`config.mk`:
```
export PLATFORM = ihp-sg13g2
export DESIGN_NAME = seven_seg_scanner
export DESIGN_NICKNAME = d
export VERILOG_FILES = /design/src/rtl/seven_seg_scanner.sv
export SDC_FILE = /design/constraint.sdc
export NUM_CORES = 1
export LEC_CHECK = 0
export BUFFER_PORTS_ARGS = -buffer_cell sg13g2_buf_2
export CORE_MARGIN = 17
export CORE_UTILIZATION = 47
export CTS_CLUSTER_SIZE = 7
export DETAILED_ROUTE_END_ITERATION = 7
export PLACE_DENSITY = 0.75
export SLEW_MARGIN = 10
export SYNTH_ARGS = -nofsm -noshare
export SYNTH_HDL_FRONTEND = slang
export SYNTH_SLANG_ARGS = --single-unit
```
`constraint.sdc`:
```
create_clock -name Clock -period 1.5 [get_ports Clock]
set_input_delay 0.15 -clock Clock [delete_from_list [all_inputs] [get_ports Clock]]
set_output_delay 0.15 -clock Clock [all_outputs]
set_load 0.005 [all_outputs]
```
`src/rtl/seven_seg_scanner.sv`:
```
// rtl/seven_seg_scanner.sv - two-digit seven-segment scanner with frame-synchronous pattern commit
module seven_seg_scanner #(
    parameter int unsigned TICKS_ON    = 4,
    parameter int unsigned TICKS_BLANK = 1,
    parameter bit          ACTIVE_LOW  = 1'b0
) (
    input  logic       Clock,
    input  logic       Reset,
    input  logic [7:0] SevenSegDig1,
    input  logic [7:0] SevenSegDig2,
    input  logic       Load,
    output logic [7:0] Segments,
    output logic [1:0] Anode,
    output logic       FrameStart,
    output logic       Pending
);

    // Last dwell count of each lit/blank state; BLANK_LAST is unused when blanking is disabled.
    localparam logic [15:0] ON_LAST    = 16'(TICKS_ON - 1);
    localparam logic [15:0] BLANK_LAST = (TICKS_BLANK == 0) ? 16'd0 : 16'(TICKS_BLANK - 1);
    localparam bit          NO_BLANK   = (TICKS_BLANK == 0);

    // XOR masks that turn logical levels into pin levels; also the pin "off" levels.
    localparam logic [7:0] SEG_POL = ACTIVE_LOW ? 8'hFF : 8'h00;
    localparam logic [1:0] AN_POL  = ACTIVE_LOW ? 2'b11 : 2'b00;

    typedef enum logic [2:0] {
        IDLE   = 3'd0,
        SHOW1  = 3'd1,
        BLANK1 = 3'd2,
        SHOW2  = 3'd3,
        BLANK2 = 3'd4
    } state_t;

    state_t      state_q, state_d;
    logic [15:0] cnt_q, cnt_d;
    logic [7:0]  stage1_q, stage1_d;
    logic [7:0]  stage2_q, stage2_d;
    logic [7:0]  shadow1_q, shadow1_d;
    logic [7:0]  shadow2_q, shadow2_d;
    logic        pending_q, pending_d;
    logic        frame_start_q, frame_start_d;
    logic [7:0]  seg_q, seg_d;
    logic [1:0]  anode_q, anode_d;
    logic        boundary;

    // Next state and dwell counter: leave a state once its counter reaches its last tick.
    always_comb begin
        state_d = state_q;
        case (state_q)
            IDLE:    state_d = SHOW1;
            SHOW1:   if (cnt_q == ON_LAST)    state_d = NO_BLANK ? SHOW2 : BLANK1;
            BLANK1:  if (cnt_q == BLANK_LAST) state_d = SHOW2;
            SHOW2:   if (cnt_q == ON_LAST)    state_d = NO_BLANK ? SHOW1 : BLANK2;
            BLANK2:  if (cnt_q == BLANK_LAST) state_d = SHOW1;
            default: state_d = IDLE;
        endcase
        cnt_d = (state_d != state_q) ? 16'd0 : cnt_q + 16'd1;
    end

    // Double buffering: staging absorbs loads mid-frame, shadow only changes on entry to SHOW1.
    always_comb begin
        boundary      = (state_d == SHOW1) && (state_q != SHOW1);
        stage1_d      = stage1_q;
        stage2_d      = stage2_q;
        shadow1_d     = shadow1_q;
        shadow2_d     = shadow2_q;
        pending_d     = pending_q;
        frame_start_d = boundary;
        if (boundary) begin
            pending_d = 1'b0;
            if (Load) begin
                shadow1_d = SevenSegDig1;
                shadow2_d = SevenSegDig2;
            end else if (pending_q) begin
                shadow1_d = stage1_q;
                shadow2_d = stage2_q;
            end
        end else if (Load) begin
            stage1_d  = SevenSegDig1;
            stage2_d  = SevenSegDig2;
            pending_d = 1'b1;
        end
    end

    // Pin levels derived from the next state so outputs line up with the state they belong to.
    always_comb begin
        seg_d   = 8'h00;
        anode_d = 2'b00;
        case (state_d)
            SHOW1: begin
                seg_d   = shadow1_d;
                anode_d = 2'b10;
            end
            SHOW2: begin
                seg_d   = shadow2_d;
                anode_d = 2'b01;
            end
            default: begin
                seg_d   = 8'h00;
                anode_d = 2'b00;
            end
        endcase
        seg_d   = seg_d ^ SEG_POL;
        anode_d = anode_d ^ AN_POL;
    end

    // All state and outputs register here; reset forces IDLE and the dark display.
    always_ff @(posedge Clock) begin
        if (Reset) begin
            state_q       <= IDLE;
            cnt_q         <= 16'd0;
            stage1_q      <= 8'h00;
            stage2_q      <= 8'h00;
            shadow1_q     <= 8'h00;
            shadow2_q     <= 8'h00;
            pending_q     <= 1'b0;
            frame_start_q <= 1'b0;
            seg_q         <= SEG_POL;
            anode_q       <= AN_POL;
        end else begin
            state_q       <= state_d;
            cnt_q         <= cnt_d;
            stage1_q      <= stage1_d;
            stage2_q      <= stage2_d;
            shadow1_q     <= shadow1_d;
            shadow2_q     <= shadow2_d;
            pending_q     <= pending_d;
            frame_start_q <= frame_start_d;
            seg_q         <= seg_d;
            anode_q       <= anode_d;
        end
    end

    assign Segments   = seg_q;
    assign Anode      = anode_q;
    assign FrameStart = frame_start_q;
    assign Pending    = pending_q;

endmodule
```
### Word level (Yosys, flattened, before mapping)

Cells that the tools add are included.

| word-level totals | value |
|---|---|
| bits in registers | 63 |
| bits of input ports | 19 |
| output and inout port bits | 12 |
| word-level logic and storage cells | 40 |

| cells by class | value |
|---|---|
| add/subtract/negate cells | 1 |
| eq/ne operators | 9 |
| mux-type cells | 13 |
| bitwise logic cells | 1 |
| reduce and logical (&&, ||, !) cells | 6 |

Operator list:

| kind | number |
|---|---|
| 8-bit 2-to-1 mux | 6 |
| 16-bit by 1-bit adder with 16-bit output (second input constant) | 1 |
| 16-bit by 2-bit == test with 1-bit output (second input constant) | 1 |
| 16-bit logical NOT | 1 |
| 8-bit case mux with 2 select lines | 1 |
| 3-bit case mux with 5 select lines | 1 |
| 3-bit 2-to-1 mux | 4 |
| 3-bit by 2-bit == test with 1-bit output (second input constant) | 3 |
| 3-bit by 1-bit == test with 1-bit output (second input constant) | 2 |
| 2-bit case mux with 2 select lines | 1 |
| 2-bit OR reduction | 2 |
| 3-bit == test (second input constant) | 1 |
| 3-bit logical NOT | 1 |
| 3-bit by 1-bit inequality test with 1-bit output (second input constant) | 1 |
| 3-bit inequality test | 1 |
| 2-bit AND reduction | 1 |
| 1-bit logical AND | 1 |
| 1-bit inverter | 1 |

### Depth between registers and ports, before layout

Gate-level depths: netlist (run 1).

| logic depth | value |
|---|---|
| word-level depth | 7 |
| mapped depth | 8 |
| mapped depth without buffers | 6 |

### Worst setup path before layout (run 1)

No wires, ideal clock.

| path | value |
|---|---|
| kind | register to register |
| start point | register cnt_q[13] |
| end point | register stage2_q[7] |
| setup time | 127 ps |
| data arrival time | 1228 ps |
| data required time | 1373 ps |
| path slack | 145 ps |
| stages on the path, launching flop included | 8 |
| period minus slack after synthesis | 1355 ps |
| cell sequence | dfrbpq_1 -> nor4_2 -> nand4_1 -> a21oi_2 -> nand2b_2 -> buf_8 -> nand2_2 -> a21oi_2 |

| on the way | value |
|---|---|
| cells in the longest elaborated chain, start to end | 7 |
| elaborated cells on any way between the ends | 11 |
| classes of those cells | eq/ne: 2; mux: 5; bitwise: 1; reduce/logical: 3 |

Ends and longest elaborated chain:

| element | RTL line | text |
|---|---|---|
| start: declaration | 36 | `logic [15:0] cnt_q, cnt_d;` |
| start signal: assignment | 123 | `cnt_q <= cnt_d;` |
| 16-bit by 2-bit == test with 1-bit output / 16-bit logical NOT (equally long branches) | - |  |
| 3-bit 2-to-1 mux, on equally long branches | - |  |
| 3-bit case mux with 5 select lines (*) | 50 | `case (state_q)` |
| 3-bit by 1-bit == test with 1-bit output (*) | 63 | `boundary = (state_d == SHOW1) && (state_q != SHOW1);` |
| 1-bit logical AND (*) | 63 |  |
| 1-bit inverter (no source line) (*) | - |  |
| 2-bit AND reduction (no source line) (*) | - |  |
| end signal: assignment | 125 | `stage2_q <= stage2_d;` |
| end: declaration | 38 | `logic [7:0] stage2_q, stage2_d;` |

Every way passes the cells marked *; elsewhere a longest branch is shown, timed or not.
A chain may end at the register's enable or synchronous reset.

### Worst setup path after layout (run 1)

| path | value |
|---|---|
| start point | register cnt_q[7] |
| end point | register seg_q[0] (netlist: Segments[0]) |

| on the way | value |
|---|---|
| cells in the longest elaborated chain, start to end | 7 |
| elaborated cells on any way between the ends | 13 |
| classes of those cells | eq/ne: 3; mux: 8; reduce/logical: 2 |

Ends and longest elaborated chain:

| element | RTL line | text |
|---|---|---|
| 16-bit by 2-bit == test with 1-bit output / 16-bit logical NOT (equally long branches) | - |  |
| 3-bit 2-to-1 mux, on equally long branches | - |  |
| 3-bit case mux with 5 select lines (*) | 50 |  |
| 3-bit by 1-bit == test with 1-bit output | 63, 90 |  |
| 1-bit logical AND | 63 |  |
| 8-bit 2-to-1 mux | 70 | `if (boundary) begin` |
| 8-bit case mux with 2 select lines (*) | 90 | `case (state_d)` |
| end signal: assignment | 130 | `seg_q <= seg_d;` |
| end: declaration | 43 | `logic [7:0] seg_q, seg_d;` |

Marked as above.

==> impl_summary.md, run 1 <==
Run status
The flow ran to the end, but the final reports show violations. The final reports fail on fanout limit.

STA
The post-route clock period utilization is 94.20%. The clock period minus worst slack is 1413 ps. The total negative slack is 0 ps.

Headroom to the max-slew limit came out at 90.07%. The max-fanout violation count is 1. For the pin with the worst max-slew slack, the measured transition is 249.0 ps. The max-slew violation count is 0. The final critical-path setup slack is 87.07 ps. The highest clock rate is 707.8 MHz. The final setup violation count is 0. The post-route clock skew is 3.557 ps. The number of hold violations in the final report is 0.

Synth
After synthesis, the cell types taking the most area are dfrbpq_1 55%, nand2_1 5.4%, o21ai_1 4.5%. The dominant combinational cell family by area after synthesis is simple AND/OR/NAND/NOR gates. The count of distinct cell types in the synthesized netlist is 30.

The mux cell area share after synthesis is 2.330%. The cell type contributing the most total cell area after synthesis is dfrbpq_1. The xor/xnor cell area share of the yosys netlist is 4.401%.

The post-synthesis sequential element count is 63. The gate count after technology mapping is 319. The cell area after technology mapping is 5606 sq um. The synthesized area per cell is 17.58 sq um. The proportion of synthesized chip area in sequential cells is 55.05%. Summing the areas of all compound-gate instances in the mapped netlist gives 11.07% of the synthesized area. The synthesized design devotes to its leading area cell type 55.05% of total area. Of the total synthesized cell area, the portion taken by AND, OR, NAND and NOR gates is 23.79%.

For this run, the number of Yosys warnings is 1.

Drt
The routed via count is 2414. After detailed routing, the number of vias per cell comes to 5.282. The final antenna-violating net count is 0.

The first TritonRoute pass finished after 4 iterations. The total length of routed wires is 9441 um. The initial DRC count is 154. The number of DRC violations after detailed routing is 0. The wire length per cell is 20.66 um.

Die
Measured along the y axis, the die boundary spans 143.2 um. The count of standard-cell rows is 28. The die covers 20510 sq um. The tap cell count is 0. The number of top-level design ports is 31. The starting density of the core is 48.83%.

The area of the core is 11480 sq um. The horizontal extent of the die is 143.2 um.

Placement
The global placement routability congestion is 0.4448. Detailed placement finished with a half-perimeter wire length of 6898 um. Timing analysis after detailed placement gives a worst setup slack of 21.04 ps. During placement, the flow inserted port buffers numbering 30.

Power
The portion of total power attributed to the clock network is 32.1%. VDD sags by at most 5.947 mV. The internal power summed over all cells is 0.003299 W.

The switching share of power is 16.16%. The leakage component of the power is 317.7 nW. The analysis attributes to net switching a power of 0.0006362 W. The portion of total power attributed to combinational logic is 7.2%. In this run, flip-flops and latches consume 60.6% of the power.

Dividing total power by cell area gives a power density of 559.2 nW/um^2.

Worst setup path
The critical path capture point type is a register. The most numerous cell type found on the critical path is o21ai_1. The slowest cell on the critical path is nand4_1. At the worst endpoint, the required time is 1700 ps. Data arrives at the worst endpoint at 1610 ps.

The critical path start-end classification is reg2reg. The kind of cell with the highest combined delay along the critical path is simple AND/OR/NAND/NOR gates. The critical path buffer and inverter count is 1.

The signal on the critical path passes through nor4_2, nand4_1, a21oi_2, buf_2, nand2_2, o21ai_1, o21ai_1. The critical-path maximum fanout is 7. The type of element launching the critical path is a register.

In this design, the stage delay of the slowest critical-path cell is 210 ps.

Run
The tool flagged a number of max-cap violations equal to 0.

Worst hold path
The worst min-delay path class is in2reg.

Clock network
The CTS tree is built. Clock-pin slew was measured on the worst setup and hold paths at 30 ps. The deepest clock path buffer count is 2. The number of levels in the clock H-tree is 4. The total CTS buffers is 17. For this design, the sink count on the clock tree is 63. The clock root buffer is buf_4.

The clock latency of the later-clocked register in the worst-skew pair is 330 ps.

Final layout
Leaving out fill and tap cells, the most frequent cell in the layout is tiehi. The repair_antennas step left the layout with diodes totalling 0. Of the cells placed in the final design, the portion with a size suffix greater than 1 is 19.26%. The area overhead of the layout relative to synthesis is 25.53%.

The net count reported at finish is 477. At the end of the flow the core is filled with cells to 61.30%. In the layout the commonest cells are 63 x tiehi, 62 x dfrbpq_1, 42 x nand2_1.

Global route
The number of global-route vias before repair came to 2438. The first global-routing pass estimated 15090 um of wire. Entering global routing, the biggest net connects 17 pins. The number of antenna violations at the first check in global routing is 0. In the global route stage, overall resource usage came out at 6.635%.

The total congestion overflow after global routing is 0.
-- Yosys cell counts, drive strengths merged --
library cell / number
dfrbpq: 63
nand2: 53
a21oi: 30
nor2: 30
o21ai: 28
nor2b: 20
buf: 16
nand2b: 13
xor2: 12
nor3: 10
mux2: 7
inv: 5
nand3: 5
xnor2: 5
and4: 4
nand4: 4
nor4: 4
or2: 3
a22oi: 2
and2: 2
a21o: 1
nand3b: 1
tiehi: 1
-- layout make-up --
class | count | area, sq um
Inverter | 5 | 27.22
Clock inverter | 1 | 5.443
Fill cell | 598 | 4443
Multi-Input combinational cell | 234 | 2341
Tie cell | 63 | 457.2
Clock buffer | 17 | 391.9
Sequential cell | 63 | 3088
Timing Repair Buffer | 74 | 727.6
-- power groups by stage --
stage               logic (W)  clock network [W]  registers, W
global route         0.000318            0.00137       0.00239
finish               0.000285            0.00126       0.00239
global placement     0.000252                  0       0.00240
CTS                  0.000276            0.00129       0.00239
floorplan            0.000182                  0       0.00240
detailed placement   0.000256                  0       0.00241
-- flip-flops by register name, summed over array words and instances, names as in the netlist --
| register | flops |
|---|---|
| Segments | 8 |
| FrameStart | 1 |
| shadow1_q | 8 |
| stage2_q | 8 |
| stage1_q | 8 |
| Pending | 1 |
| cnt_q | 16 |
| shadow2_q | 8 |
| state_q | 3 |
| Anode | 2 |
-- cell families (layout without fill, tap and decap cells) --
group | count (synthesis) | count (layout)
xor+xnor | 17 | 17
flops | 63 | 63
simple gates | 149 | 149
compound gates | 61 | 61
other cells | 1 | 63
mux | 7 | 7
buf+inv | 21 | 97
-- path summary, 6_finish.rpt --
path / from / end / slack [ps] / depth (start not counted)
min reg2reg: stage2_q[7]$_SDFFE_PP0P_ / stage2_q[7]$_SDFFE_PP0P_ / 300 / 2
max: cnt_q[7]$_SDFF_PP0_ / Segments[0]$_SDFF_PP0_ / 90 / 7
max reg2reg: cnt_q[7]$_SDFF_PP0_ / Segments[0]$_SDFF_PP0_ / 90 / 7
min: SevenSegDig2[3] / stage2_q[3]$_SDFFE_PP0P_ / 10 / 3
-- worst reg2reg max path, delay by kind of cell, from the launching register on --
kind	cells	stage delay, ps
and+or+nand+nor	3	530
AOI/OAI and AO/OA	3	440
DFF	1	200
buffers and inverters	1	120
-- layer usage --
metal | routed length [um] | track usage, % | share of wire [%]
Metal2 | 5565 | 18.08 | 59
Metal3 | 3645 | 9.460 | 39
Metal4 | 229 | 0 | 2.4
Metal5 | 0 | 0 | 0
-- metrics by stage --
step | instances | hold slack (ps) | total power, W | area (sq um)
2_1_floorplan | 381 | 255.8 | 0.002584 | 6056
3_3_place_gp | 422 | 287.1 | 0.002657 | 6385
3_5_place_dp | 422 | 292.3 | 0.002663 | 6385
4_1_cts | 452 | 2.329 | 0.003952 | 6978
5_1_grt | 457 | 0.5606 | 0.004074 | 7038
6_report | 457 | 12.12 | 0.003936 | 7038
-- repair_timing --
| action | 4_1_cts | 5_1_grt |
|---|---|---|
| endpoints found under the hold margin | 12 | 1 |
| setup buffers | 0 | 4 |
| endpoints found under the setup margin | 0 | 30 |
| hold buffers | 12 | 1 |
| gates resized for setup | 0 | 5 |
Note: power is estimated with default switching activity, not from simulation.
==> inputs of run 2 (changes only) <==
- ABC_AREA: unset -> 1
==> run 2 against run 1 <==
  * The flow finishes with violations (fanout limit, setup timing)
  * Total power increased by 3.0%
  * Sequential share of layout area decreased by 1.7 points
  * Core utilization increased by 1.7 points
  * Die area increased by 1.6%
  * Cell count increased by 17%
  * Largest cell class unchanged
  * Clock power about the same
  * Sequential power increased by 2%
  * Clock skew increased by 5.3 ps
==> impl_summary.md, run 2 <==
Placement
The total placed cells including tap cells is 507 (+20%). The total half-perimeter wirelength after legalization and detailed placement is 7393 um (+7.2%). The global placement routability congestion came to 0.4824 (+8.5%). The number of port buffers was 30 (unchanged).

The post-placement cell area is 6715 sq um (+5.2%).

Worst setup path
The critical path buffer and inverter count is 4 (+3). The critical path capture point type is a register. By instance count, the cell type seen most on the critical path is nand2_1. The family with the most delay on the worst path is simple AND/OR/NAND/NOR gates.

The stage delay of the slowest cell on the critical path is 170 ps (-40 ps). The critical path start-end classification is reg2reg. The critical-path maximum fanout is 8 (+1). The slowest stage of the critical path belongs to the cell dfrbpq_1. The required time reported for the critical path endpoint came to 1700 ps (about the same).

The data arrival time of the worst path is 1730 ps (+120 ps). Traced cell by cell, the critical path runs through inv_1, nand2b_1, nor3_2, nand2_1, nor2_2, nand2_1, nand2_1, nand2_2, nand3_1, buf_1, nand2_2, buf_8, buf_1, a21oi_1. STA classifies the critical path startpoint as a register.

Drt
The wire length per cell is 18.04 um (-13%). The total length of routed wires is 9633 um (+2.0%). The initial DRC count is 103 (-33%). The routed via count is 2793 (+16%). The number of DRC violations after detailed routing came to 0 (unchanged). The final antenna-violating net count is 0 (unchanged). The length of the first detailed-routing pass in iterations came to 4 (unchanged). The average vias per placed instance is 5.230 (-0.98%).

Synth
The post-synthesis sequential element count is 63 (unchanged). Of all cell types, the one taking the most synthesized area is dfrbpq_1. The gate count after technology mapping is 382 (+20%). The prevailing post-synth register cell is dfrbpq_1. By count the netlist is led by 68 x nand2_1, 63 x dfrbpq_1, 49 x o21ai_1. The proportion of synthesized chip area in sequential cells is 53.91% (-1.1 points).

The top cell type's share of synthesized area came to 53.91% (-1.1 points). The synthesized area per cell is 14.99 sq um (-15%). The number of warnings issued by yosys is 1 (unchanged). The cell area after technology mapping was 5724 sq um (+2.1%). The count of distinct cell types in the synthesized netlist was 23 (-23%). nand2_1 is the most common cell in the netlist. Yosys attributes the largest share of cell area to dfrbpq_1 54%, nand2_1 8.6%, o21ai_1 7.8%.

STA
The number of hold violations in the final report is 0 (unchanged). The max-fanout violation count is 1 (unchanged). Setup repair after global routing could not meet its margin everywhere. The final setup violation count came to 3 (+3). The post-route clock period utilization is 102.6% (+8.4 points).

The transition time at the pin with the least slew margin is 189.9 ps (-59.12 ps). The max-slew violation count came to 0 (unchanged). The final critical-path setup slack was -38.51 ps (-125.6 ps). The clock period minus worst slack was 1539 ps (+125.6 ps).

The total negative slack was -71.53 ps (-71.53 ps). The post-route clock skew is 8.872 ps (+5.316 ps). The highest clock rate is 650.0 MHz (-8.2%). The final hold slack is 32.07 ps (+19.95 ps). The relative slew slack is 92.43% (+2.4 points).

Power
The switching power is 0.0006870 W (+8.0%). The worst voltage drop across the vdd grid is 16.72 mV (+180%). The part of the power in registers is 60.1% (-0.5 points). The portion of total power attributed to the clock network is 31.0% (-1.1 points). The power density over cell area is 552.8 nW/um^2 (-1.2%). The internal power summed over all cells was 0.003366 W (+2.0%). The portion of total power attributed to combinational logic is 8.9% (+1.7 points). The switching share of power is 16.95% (+0.79 points). The leakage component of the power is 310.8 nW (-2.2%).

Run status
The final reports fail on fanout limit, setup timing. The run finished, with violations left.

Final layout
The flip-flop count of the largest register, all copies and words added was 16 (unchanged). The area of all placed cells without fillers was 7332 sq um (+4.2%). The register with the most flip-flops is cnt_q. The number of inserted filler cells in the final layout is 605 (+1.2%).

Leaving out fill and tap cells, the most frequent cell in the layout is tiehi. The area used by sequential logic in the layout is 3090 sq um (about the same). The share of final-layout standard cells stronger than drive strength 1 came to 16.67% (-2.6 points).

The total area of multi-input combinational cells came to 2313 sq um (-1.2%). The antenna diode count is 0 (unchanged). The net count reported at finish is 554 (+16%). In the layout the commonest cells are 63 x tiehi, 61 x dfrbpq_1, 56 x nand2_1. The number of standard cells in the final layout excluding fillers is 534 (+17%).

The area overhead of the layout relative to synthesis is 28.08%.

Run
The count of maximum capacitance violations is 0 (unchanged).

Clock network
The clock slew seen by the registers of the worst setup and hold paths came to 30 ps (about the same). The clock sink count is 63 (unchanged). The number of levels in the clock H-tree came to 4 (unchanged). The total CTS buffers came to 17 (unchanged). The root buffer cell chosen for the clock tree is buf_4.

The CTS tree is built. The deepest clock path buffer count is 2 (unchanged). The clock latency of the later-clocked register in the worst-skew pair came to 330 ps (about the same).

Global route
The number of antenna violations at the first check in global routing came to 0 (unchanged). The global-route wire length before repair is 15820 um (+4.8%). The number of global-route vias before repair is 2839 (+16%). The overall routing resource usage is 6.624% (-0.011 points). The maximum number of pins on one net before global-route repair is 17 (unchanged). The total congestion overflow after global routing is 0 (unchanged).

Die
The starting density of the core is 49.20% (+0.37 points). The vertical die dimension came to 144.4 um (+0.80%). The overall die area is 20840 sq um (+1.6%).

The area of the core is 11630 sq um (+1.3%). The count of standard-cell rows was 28 (unchanged). The horizontal extent of the die was 144.4 um (+0.80%). The number of top-level design ports is 31 (unchanged). The tap cell count is 0 (unchanged).

Worst hold path
The min-delay analysis places its worst path in the category in2reg.
## run 2: cell count changes in the layout (fill, tap and decap cells not counted), sizes merged, moves of 12 or more
cell | previous run | this run
o21ai | 28 | 49
buf | 78 | 104
nand3 | 5 | 17
dlygate4sd3 | 13 | 1
nand2 | 53 | 71
nor2b | 20 | 3
xor2 | 12 | 0
inv | 6 | 46
## run 2: metal layers
layer	vias up	routed length [um]	GRT usage, %	part of all wire [%]
Metal2	1201	5005	16.37	52
Metal4	2	236	0	2.4
Metal1	1531	-	-	-
Metal3	59	4377	10.80	45
Metal5	-	13	0	0.13
## run 2: kinds of logic (layout without fill, tap and decap cells)
| logic type | Yosys count | in the layout | share of synthesized area, % |
|---|---|---|---|
| AOI/OAI and AO/OA | 85 | 85 | 13.57 |
| and+or+nand+nor | 172 | 172 | 25.83 |
| buffers and inverters | 61 | 151 | 6.561 |
| other | 1 | 63 | 0.1268 |
| DFF | 63 | 63 | 53.91 |
## run 2: what timing repair did
item,CTS,global route
setup endpoints to repair,26,58
hold buffers,1,0
resized for setup,6,28
pin swaps,6,8
setup buffers,4,6
endpoints found under the hold margin,3,0
## run 2: power by group through the flow
stage                     registers [W]  clock network (W)  logic [W]
after floorplan                 0.00245                  0   0.000203
after global placement          0.00246                  0   0.000310
after detailed placement        0.00246                  0   0.000318
after CTS                       0.00244            0.00129   0.000328
after global routing            0.00244            0.00136   0.000404
final                           0.00244            0.00126   0.000360
## run 2: path summary, 6_finish.rpt
path                            cells past startpoint  slack (ps)                        to            startpoint
worst max-delay path                               14         -40  stage2_q[3]$_SDFFE_PP0P_  cnt_q[13]$_SDFF_PP0_
worst max register to register                     14         -40  stage2_q[3]$_SDFFE_PP0P_  cnt_q[13]$_SDFF_PP0_
worst min register to register                      1         290       cnt_q[0]$_SDFF_PP0_   cnt_q[0]$_SDFF_PP0_
worst min-delay path                                3          30  stage1_q[2]$_SDFFE_PP0P_       SevenSegDig1[2]
## run 2: final cells by class
type | count | area share (%)
clock buffer | 17 | 5.345
clock inverter | 1 | 0.07424
inverter | 45 | 3.464
multi-input combinational | 257 | 31.55
sequential | 63 | 42.14
tie | 63 | 6.236
timing repair buffer | 88 | 11.19
## run 2: per-stage QoR
step                utilization (%)  worst slack (ps)  power (W)
floorplan                         -             131.5   0.002652
global placement              57.72            -18.74   0.002766
detailed placement            57.72            -42.80   0.002776
CTS                           61.67            0.2814   0.004051
global route                  63.02            -190.5   0.004207
finish                        63.02            -38.51   0.004053
## run 2: worst reg2reg max path, stage delays in order, from the launching register on
cell and delay (ps):
dfrbpq_1 170, inv_1 40, nand2b_1 80, nor3_2 140, nand2_1 100, nor2_2 80
nand2_1 60, nand2_1 50, nand2_2 70, nand3_1 90, buf_1 100, nand2_2 130
buf_8 130, buf_1 80, a21oi_1 90
==> inputs of run 3 (changes only) <==
- RECOVER_POWER: unset -> 100
==> run 3 against run 2 <==
  * The flow still finishes with violations (fanout limit, setup timing)
  * Clock skew is essentially flat
  * Count of clock-buffer cells in the layout is the same
  * Critical path depth is the same
  * Register-to-register slack is essentially flat
  * Largest cell class unchanged
==> impl_summary.md, run 3 (synthesis gave the netlist of run 2 again) <==
Power
The power density over cell area is 553.5 nW/um^2 (+0.14%). The worst voltage drop across the vdd grid is 16.52 mV (-1.2%). The power consumption was 0.004046 W (-0.16%). The leakage component of the power is 310.2 nW (-0.19%).

Placement
The global placement routability congestion came to 0.4824 (unchanged). The number of port buffers was 30 (unchanged). The pre-CTS worst setup slack is -42.80 ps (unchanged).

The total half-perimeter wirelength after legalization and detailed placement came to 7393 um (unchanged). The post-placement cell area is 6715 sq um (unchanged).

Die
The starting density of the core is 49.20% (unchanged). The count of standard-cell rows was 28 (unchanged). The overall die area came to 20840 sq um (unchanged).

The horizontal extent of the die is 144.4 um (unchanged). The area of the core is 11630 sq um (unchanged). The vertical die dimension is 144.4 um (unchanged). The tap cell count came to 0 (unchanged).

The number of top-level design ports was 31 (unchanged).

Final layout
The final core utilization is 62.84% (-0.19 points). The top cell types in the final layout, fill and taps aside, are 63 x tiehi, 61 x dfrbpq_1, 58 x buf_1. The total area of multi-input combinational cells is 2313 sq um (unchanged).

The number of inserted filler cells in the final layout was 613 (+1.3%). The flip-flop count of the largest register, all copies and words added is 16 (unchanged). The most common cell after layout, fill and taps aside is tiehi. The area used by sequential logic in the layout is 3090 sq um (unchanged). The share of final-layout standard cells stronger than drive strength 1 is 14.42% (-2.2 points). Ranked by flip-flop count, first place goes to cnt_q. The area overhead of the layout relative to synthesis is 27.70%. The net count reported at finish came to 554 (unchanged). The antenna diode count is 0 (unchanged). The area of all placed cells without fillers is 7310 sq um (-0.30%).

Drt
The average vias per placed instance came to 5.195 (-0.68%). The wire length on Metal2 is 5005 um (unchanged). The total length of routed wires was 9617 um (-0.17%). The routed via count came to 2774 (-0.68%). The sum of Metal3 wire segment lengths after detailed routing was 4360 um (-0.39%).

The final antenna-violating net count came to 0 (unchanged). The number of DRC violations after detailed routing was 0 (unchanged). The length of the first detailed-routing pass in iterations is 4 (unchanged).

After detailed routing, no signal wire sits above Metal5. The initial DRC count is 89 (-14%). The routed wire length on Metal4 came to 237 um (+0.42%). The wire length per cell was 18.01 um (-0.17%).

Clock network
The clock root buffer is buf_4. The clock slew seen by the registers of the worst setup and hold paths is 30 ps (about the same). The number of levels in the clock H-tree is 4 (unchanged). The total CTS buffers is 17 (unchanged). The clock sink count is 63 (unchanged). TritonCTS built the clock tree. The clock latency of the later-clocked register in the worst-skew pair was 330 ps (about the same). The deepest clock path buffer count came to 2 (unchanged).

STA
The highest clock rate came to 651.9 MHz (+0.29%). The post-route clock skew is 8.920 ps (+0.04830 ps). The max-slew violation count came to 0 (unchanged). The final critical-path setup slack is -34.02 ps (+4.493 ps). The relative slew slack came to 92.43% (about the same). The clock period minus worst slack is 1534 ps (-4.493 ps).

The final setup violation count came to 3 (unchanged). The post-route clock period utilization came to 102.3% (-0.30 points). Setup repair after global routing could not meet its margin everywhere. The max-fanout violation count is 1 (unchanged). The number of hold violations in the final report is 0 (unchanged). The transition time at the pin with the least slew margin was 189.7 ps (-0.2189 ps). The total negative slack was -62.98 ps (+8.553 ps).

Worst setup path
The required time reported for the critical path endpoint is 1700 ps (about the same). The worst setup path is launched from a register. The worst setup path is captured at a register. The data arrival time of the worst path is 1730 ps (about the same). The worst setup path is of the reg2reg kind. The critical-path maximum fanout is 8 (unchanged).

Run
The count of maximum capacitance violations is 0 (unchanged).

Global route
The overall routing resource usage is 6.624% (unchanged). The total congestion overflow after global routing is 0 (unchanged). The global-route wire length before repair is 15820 um (unchanged). The number of antenna violations at the first check in global routing is 0 (unchanged).

The maximum number of pins on one net before global-route repair is 17 (unchanged). The number of global-route vias before repair was 2839 (unchanged).

Worst hold path
The worst hold path belongs to the class in2reg.

Run status
The checks that failed: fanout limit, setup timing. The run finished, with violations left.
[run 3: cell types whose count changed in the layout (fill, tap and decap cells not counted)]
cell	before	now
buf_2	33	21
buf_1	46	58
[run 3: worst paths after layout]
kind,endpoint,cells past startpoint,slack [ps],from
worst max register to register,stage2_q[3]$_SDFFE_PP0P_,14,-30,cnt_q[13]$_SDFF_PP0_
worst max-delay path,stage2_q[3]$_SDFFE_PP0P_,14,-30,cnt_q[13]$_SDFF_PP0_
worst min register to register,cnt_q[0]$_SDFF_PP0_,1,290,cnt_q[0]$_SDFF_PP0_
worst min-delay path,stage1_q[2]$_SDFFE_PP0P_,3,30,SevenSegDig1[2]
[run 3: layout make-up]
type | instances | share of cell area (%)
clock buffer | 17 | 5.361
sequential | 63 | 42.27
clock inverter | 1 | 0.07446
multi-input combinational | 257 | 31.65
inverter | 45 | 3.475
timing repair buffer | 88 | 10.92
tie | 63 | 6.255
[run 3: stage by stage]
step	std cells	hold WS, ps
floorplan	444	202.7
global placement	507	273.7
detailed placement	507	284.4
CTS	530	15.40
global route	534	6.909
finish	534	31.42
[run 3: metal layers]
metal	vias to the layer above	GRT usage (%)
Metal5	-	0
Metal4	2	0
Metal3	54	10.80
Metal2	1187	16.37
Metal1	1531	-
[run 3: report_power, final]
group	internal (W)	total [W]	switching [W]
clock	0.000803	0.00126	0.000453
combinational	0.000148	0.000354	0.000206
sequential	0.00241	0.00244	0.0000276
total	0.00336	0.00405	0.000686
[run 3: repair_timing]
action / CTS / global route
gates cloned: 0 / 0
setup buffers: 4 / 6
hold buffers: 1 / 0
hold endpoints to repair: 3 / 0
pin swaps: 6 / 8
gates resized for setup: 6 / 28
setup endpoints to repair: 26 / 58
[run 3: worst max-delay path, cell delays in order (launching register included)]
cell and delay [ps]:
dfrbpq_1 170, inv_1 40, nand2b_1 80, nor3_2 140, nand2_1 100, nor2_2 80, nand2_1 60, nand2_1 50
nand2_2 70, nand3_1 90, buf_1 100, nand2_2 130, buf_8 130, buf_1 80, a21oi_1 90
